`config.mk`:
```
export PLATFORM = asap7
export DESIGN_NAME = fp_switch_arbiter
export DESIGN_NICKNAME = d
export VERILOG_FILES = /design/src/rtl/fp_switch_arbiter.sv
export SDC_FILE = /design/constraint.sdc
export NUM_CORES = 1
export LEC_CHECK = 0
export BUFFER_PORTS_ARGS = -buffer_cell BUFx4_ASAP7_75t_R
export CAP_MARGIN = 20
export CORE_AREA = 2 2 6.1 6.3
export CORNER = TC
export CTS_BUF_LIST = BUFx4_ASAP7_75t_R BUFx8_ASAP7_75t_R
export CTS_CLUSTER_DIAMETER = 5
export DETAILED_ROUTE_END_ITERATION = 16
export DIE_AREA = 0 0 8.1 8.3
export GPL_TIMING_DRIVEN = 0
export PLACE_DENSITY_LB_ADDON = 0.3
export SYNTH_ARGS = -nofsm -noshare
export SYNTH_HDL_FRONTEND = slang
export SYNTH_SLANG_ARGS = --single-unit
```
`constraint.sdc`:
```
# times in ps, capacitances in fF
create_clock -name clk -period 270 [get_ports clk]
set_clock_uncertainty 20 [all_clocks]
set_input_delay 13.5 -clock clk [delete_from_list [all_inputs] [get_ports clk]]
set_output_delay 13.5 -clock clk [all_outputs]
set_load 1 [all_outputs]
```
`src/rtl/fp_switch_arbiter.sv`:
```
// fp_switch_arbiter: wormhole-locking switch arbiter for one mesh router output port (ripple-chain priority).
// Latency: grant registered 1 cycle after request; one idle bubble cycle between consecutive packets.
// Backpressure: i_ready low or a stalled requester holds the grant; release only on an accepted tail flit.
// Option: define FP_SWITCH_ARBITER_ROUND_ROBIN_EN for rotating priority (pointer moves past each released winner).
module fp_switch_arbiter #(
   parameter int N     = 4,
   parameter int IDX_W = $clog2(N)
) (
   input  logic             clk,
   input  logic             reset_n,
   input  logic [N-1:0]     i_req,
   input  logic [N-1:0]     i_tail,
   input  logic             i_ready,
   output logic [N-1:0]     o_grant,
   output logic             o_grant_valid,
   output logic [IDX_W-1:0] o_grant_idx,
   output logic             o_xfer
);

   typedef enum logic {IDLE, LOCKED} state_t;

   state_t           state_q;
   logic [N-1:0]     grant_q;
   logic [IDX_W-1:0] idx_q;
   logic [IDX_W-1:0] ptr;

   logic [N-1:0]     req_rot;
   logic [N-1:0]     carry;
   logic [N-1:0]     gnt_rot;
   logic [N-1:0]     grant_d;
   logic [IDX_W-1:0] idx_d;
   logic             release_pkt;

   // (a + b) mod N, sized as a requester index
   function automatic logic [IDX_W-1:0] wrap_add(input int a, input int b);
      return IDX_W'((a + b) % N);
   endfunction

`ifdef FP_SWITCH_ARBITER_ROUND_ROBIN_EN
   logic [IDX_W-1:0] ptr_q;
   assign ptr = ptr_q;
`else
   assign ptr = '0;
`endif

   // Rotate requests so the current priority start point sits at chain position 0
   always_comb begin
      req_rot = '0;
      for (int i = 0; i < N; i++) begin
         req_rot[i] = i_req[wrap_add(i, int'(ptr))];
      end
   end

   // Ripple chain: a cell wins if it requests and no earlier cell requested
   always_comb begin
      carry    = '0;
      carry[0] = 1'b1;
      for (int i = 1; i < N; i++) begin
         carry[i] = carry[i-1] & ~req_rot[i-1];
      end
      gnt_rot = req_rot & carry;
   end

   // Rotate the winner back to requester numbering and encode its index
   always_comb begin
      grant_d = '0;
      idx_d   = '0;
      for (int i = 0; i < N; i++) begin
         if (gnt_rot[i]) begin
            grant_d[wrap_add(i, int'(ptr))] = 1'b1;
            idx_d                           = wrap_add(i, int'(ptr));
         end
      end
   end

   // A flit moves when the held winner still requests and downstream accepts
   assign o_xfer      = o_grant_valid & i_req[idx_q] & i_ready;
   assign release_pkt = o_xfer & i_tail[idx_q];

   // Lock FSM: load the winner in IDLE, hold it until its tail flit is accepted
   always_ff @(posedge clk or negedge reset_n) begin
      if (!reset_n) begin
         state_q <= IDLE;
         grant_q <= '0;
         idx_q   <= '0;
`ifdef FP_SWITCH_ARBITER_ROUND_ROBIN_EN
         ptr_q   <= '0;
`endif
      end else begin
         case (state_q)
            IDLE: begin
               if (|i_req) begin
                  grant_q <= grant_d;
                  idx_q   <= idx_d;
                  state_q <= LOCKED;
               end
            end
            LOCKED: begin
               if (release_pkt) begin
                  grant_q <= '0;
                  idx_q   <= '0;
                  state_q <= IDLE;
`ifdef FP_SWITCH_ARBITER_ROUND_ROBIN_EN
                  ptr_q   <= (idx_q == IDX_W'(N - 1)) ? '0 : idx_q + 1'b1;
`endif
               end
            end
            default: begin
               grant_q <= '0;
               idx_q   <= '0;
               state_q <= IDLE;
            end
         endcase
      end
   end

   assign o_grant       = grant_q;
   assign o_grant_idx   = idx_q;
   assign o_grant_valid = |grant_q;

endmodule

```
# After elaboration in Yosys (flattened, before gate mapping)
# Index checks and enable logic that the tools add are counted.
[word_totals]
memories = 0
reg_bits = 7
rom_bits = 0
out_inout_bits = 8
ram_bits = 0
latch_bits = 0
[op_classes]
bitwise_logic = 10
n_div = 0
add_sub_neg = 0
shifts = 0
n_eq_ne = 2
n_reduce_logical = 3
n_mul = 0
magnitude_cmp = 1
mux = 20
[op_table]
columns = ["operator", "n"]
rows = [
  ["2-to-1 mux 4 bit", 3],
  ["2-to-1 mux 2 bit", 5],
  ["one-hot mux 4 bit (2 select lines)", 1],
  ["OR reduction 4 bit", 2],
  ["2-to-1 mux 1 bit", 6],
  ["bitwise AND 1 bit", 5],
  ["bitwise AND 4 bit", 1],
  ["binary-select mux 1 bit (select 2 bit)", 2],
  ["NOT 1 bit", 4],
  ["one-hot mux 2 bit (2 select lines)", 1],
  ["< comparator 2 x 3 -> 1 bit, second input constant", 1],
  ["2-to-1 mux 3 bit", 1],
  ["inequality test 2 x 1 -> 1 bit, second input constant", 1],
  ["inequality test 2 bit, second input constant", 1],
  ["one-hot mux 1 bit (2 select lines)", 1],
  ["AND reduction 2 bit", 1],
]

# Longest topological paths before layout
[depth]
word_depth = 10
mapped_depth = 5
mapped_depth_nobuf = 5

# Least setup slack after synthesis
# Ideal clock, no wire load.
[synth_timing]
path_kind = "reg2reg"
startpoint = "register idx_q[1] (netlist: o_grant_idx[1])"
endpoint = "register grant_q[1] (netlist: o_grant[1])"
path_buffers = 0
required_ps = 241.3
setup_slack_ps = 13.5
stages_incl_launch_ff = 5
arrival_ps = 227.8
path_cell_list = "DFFASRHQNx1 -> OA211x2 -> OR3x1 -> OA21x2 -> AO32x1"
[synth_via]
elab_chain_len = 7
elab_cells_between_ends = 9
[synth_lines]
columns = ["element", "line_no", "source"]
rows = [
  ["start, declared", "24", "logic [IDX_W-1:0] idx_q;"],
  ["start signal, assigned", "94", "idx_q <= idx_d;"],
  ["binary-select mux 1 bit (select 2 bit)", "77", "assign o_xfer = o_grant_valid & i_req[idx_q] & i_ready;"],
  ["2-to-1 mux 1 bit (not written as such)", "77", ""],
  ["bitwise AND 1 bit (2 in a row)", "77", ""],
  ["bitwise AND 1 bit (*)", "78", "assign release_pkt = o_xfer & i_tail[idx_q];"],
  ["inequality test 2 x 1 -> 1 bit (no line) (*)", "--", ""],
  ["AND reduction 2 bit (no line) (*)", "--", ""],
  ["end signal, assigned", "93", "grant_q <= grant_d;"],
  ["end, declared", "23", "logic [N-1:0] grant_q;"],
]
# Mark *: on every way between the ends. The rest lies on a longest branch, timed or not. The select of a mux whose other input is x is not followed.
# A chain may end at the register's enable or synchronous reset.

# Final worst setup path
# Ends and elaborated chain as after synthesis.

==> summary.md <==
The flow ran to the end, and the final reports show no timing, DRC or antenna violations. The tools report the CTS root buffer as BUFx4. Net switching is 33.1% of the power.

Cells fill 65.3% of the core in the end. For the overflow left after global routing, the log shows 0. During I/O placement, the number of pins put on the boundary was 19. STA classifies the critical path startpoint as a register. The effective utilization at floorplan came out at 38.6%. The first global-routing pass estimated 265 µm of wire. The power per cell area was 17900 nW/µm²; the total routed wire length on the M2 layer was 49 µm.

The library cell used most frequently in the layout, excluding fill and tap cells, is BUFx4. Data on the critical path is required at its endpoint by 290 ps. The logs give 595 for the total vias in the final route and 0 for the number of violations of the max-capacitance limit. The TritonCTS buffer count is 3, and the M4 wire length is 13 µm. For the deepest level of the CTS H-tree, the log shows 1. The area growth from synthesis to layout was 69.4%; the count of buffers from port buffering was 18. The logs give 54.9% for the share of power burned in combinational logic and 6.24 µm² for the post-synthesis cell area. The count of state elements after synthesis is 7, and the antenna diode count is 0. Destination of the critical timing path: o_grant[1]. TritonCTS built the clock tree. Fill cells in the final layout number 97. Setup repair after global routing could not meet its margin everywhere. In this run, the clock network consumes 17.5% of the power. The post-route clock period utilization is 99.9%, and the final weighted congestion of routability-driven global placement is 0.493. Floorplan die height: 8.30 µm. Sequential cells burn 27.6% of the power.

The leakage power was 8.64 nW; the register-to-register path setup slack was 0.3 ps. No sink is reached through more buffers than the 2 on the longest clock path. The tools report the origin of the critical flop-to-flop path as o_grant_idx[1]. Including well taps, the total number of placed cells is 105. The HPWL reported at the end of detailed placement was 130 µm; the synthesized instance count was 51. The number of global-route vias before repair was 617; the worst-skew pair later-pin latency was 46 ps. The die covers 67.2 µm².

Global routing used 3.12% of the available tracks across all layers. The tools report the sink count of the clock tree as 7. The run gives 161 µm as the aggregate routed wire length. The headroom to the max-slew limit was 83.4%; the reported net switching power was 62.6 µW. The mean area per synthesized cell was 0.122 µm²; the post-detailed-route wirelength per cell was 1.32 µm. The maximum fanout count along the critical path works out to 6.

Worst min-delay path class: in2reg. In this run the critical register-to-register path is captured at o_grant[1]. The logs give 0 for the final hold violation count and 25 for the number of violations reported at the end of detailed-routing iteration 0. The transition time at the pin with the least slew margin was 53.2 ps; the cell count of the worst reg-to-reg path was 6. The post-route netlist has 51.1% of its cells at a drive strength greater than 1. The critical path starts at o_grant_idx[1]. In the final design database the tool counted 104 nets.

For the M3 capacity usage during global routing, the log shows 6.41%. The top cell types in the final layout, fill and taps aside, are 20 x BUFx4, 14 x INVx1, 11 x BUFx2. The number of pins exceeding their max-slew limit in the final report came out at 0. For this run, design rule violations remaining after detail routing come to 0.

The maximum number of pins on one net before global-route repair was 8; the internal power component was 126 µW. Clock-pin slew was measured on the worst setup and hold paths at 14 ps. STA classifies the critical path endpoint as a register. The length of the first detailed-routing pass in iterations is 2, and the maximum frequency from static timing analysis is 3710 MHz.

The arrival time reported for the critical path endpoint came out at 290 ps. In the detailed route, the total length drawn on M3 is 81 µm. The number of standard-cell rows in the floorplan is 15, and the count of cell types in the netlist is 16. The smallest clock period supported by the final layout is computed as 270 ps.

The maximum VDD drop was 3.89 mV; the global-route M4 utilization was 1.74%. The tools report the sequential-to-total area share from yosys stat as 42.5%. The global routing stage identified its most utilized layer as M3. For this run, the number of standard cells in the final layout without fillers is 122.

Global routing consumed, on the M2 layer, 4.96% of the routing resources. From left edge to right edge, the die measures 8.10 µm. In the routed layout, each cell is associated on average with a via count of 4.88. The worst setup path is of the reg2reg kind.

Setup violations remaining at the end of the flow were counted as 0. The tools report the warning count from the yosys run as 1. For the number of nets with antenna violations after routing, the log shows 0. The floorplan step defined a core boundary enclosing 16.2 µm².
[layout make-up]
class | count | area (µm²) | area share (%)
clock buffers | 3 | 0.306 | 2.90
clock inverters | 1 | 0.0583 | 0.552
inverters | 16 | 0.773 | 7.31
multi-input cells | 27 | 2.77 | 26.2
flip-flops and latches | 7 | 2.65 | 25.1
well taps | 30 | 0.875 | 8.28
tie cells | 7 | 0.306 | 2.90
repair buffers | 31 | 2.83 | 26.8
[worst min path at each step]
stage                         from         end  slack, ps  cells after the start
after floorplan            reset_n  o_grant[0]        -28                      0
after global placement     reset_n  o_grant[0]         -5                      1
after detailed placement   reset_n  o_grant[2]         -5                      1
after CTS                 i_req[1]  o_grant[1]        0.2                      3
after global routing      i_req[1]  o_grant[1]          1                      3
final                     i_req[1]  o_grant[1]        0.3                      3
[logic make-up (layout without fill, tap and decap cells)]
logic type / Yosys count / in the layout / share of synthesized area [%]
flip-flops: 7 / 7 / 42.5
other: 1 / 7 / 0.701
AND/OR/NAND/NOR: 12 / 12 / 17.5
buffers and inverters: 16 / 51 / 12.4
AO/OA/AOI/OAI: 15 / 15 / 26.9
[layer usage]
layer | share of wire (%) | vias up
M1 | - | 242
M2 | 30 | 300
M3 | 50 | 37
M4 | 8.1 | 16
M5 | 9.9 | 0
M6 | 0 | 0
M7 | 0 | -
[state kept, by name, indices dropped and copies added, names as in the netlist]
name,count
o_grant,4
state_q,1
o_grant_idx,2
[synth_stat cells]
master       count  area (µm²)
AO21x1           3       0.262
AO22x2           2       0.292
TIEHIx1          1      0.0437
NOR2x1           2       0.175
INVx4            1      0.0875
INVx1           14       0.612
INVx3            1      0.0729
AO32x1           3       0.350
NAND2x1          5       0.437
AND3x1           1      0.0875
OR2x4            1       0.117
OA21x2           3       0.306
DFFASRHQNx1      7        2.65
OR3x1            2       0.175
AND4x1           1       0.102
OA211x2          4       0.467
[power groups by stage]
stage / sequential [mW] / clock [mW] / combinational, mW
floorplan: 0.0538 / 0 / 0.0567
CTS: 0.0520 / 0.0333 / 0.105
finish: 0.0521 / 0.0330 / 0.104
global placement: 0.0553 / 0 / 0.0933
detailed placement: 0.0556 / 0 / 0.0939
global route: 0.0528 / 0.0352 / 0.109
[worst max-delay path, stage by stage (launching register included)]
cell	delay, ps
DFFASRHQNx1	71
BUFx3	30
NAND2x1	9
OA211x2	36
OR3x1	32
OA21x2	32
AO32x1	33
[metrics by stage]
stage          setup WS, ps  hold WS [ps]  TNS [ps]  power (mW)  cell area (µm²)
4_1_cts              -0.851         0.212    -0.851       0.190             10.6
6_report              0.327         0.340         0       0.189             10.6
5_1_grt               -6.94          1.11     -21.4       0.197             10.6
3_5_place_dp           5.09         -5.31         0       0.149             9.21
3_3_place_gp           4.56         -5.22         0       0.149             9.21
2_1_floorplan          13.5         -27.7         0       0.110             6.50
[timing repair]
| item | in CTS | in global routing |
|---|---|---|
| resized for setup | 1 | 0 |
| hold buffers | 11 | 0 |
| setup buffers | 2 | 0 |
| pin swaps | 4 | 10 |
| endpoints found under the setup margin | 1 | 5 |
| endpoints found under the hold margin | 14 | 0 |
Power figures use the tool's default switching activity.
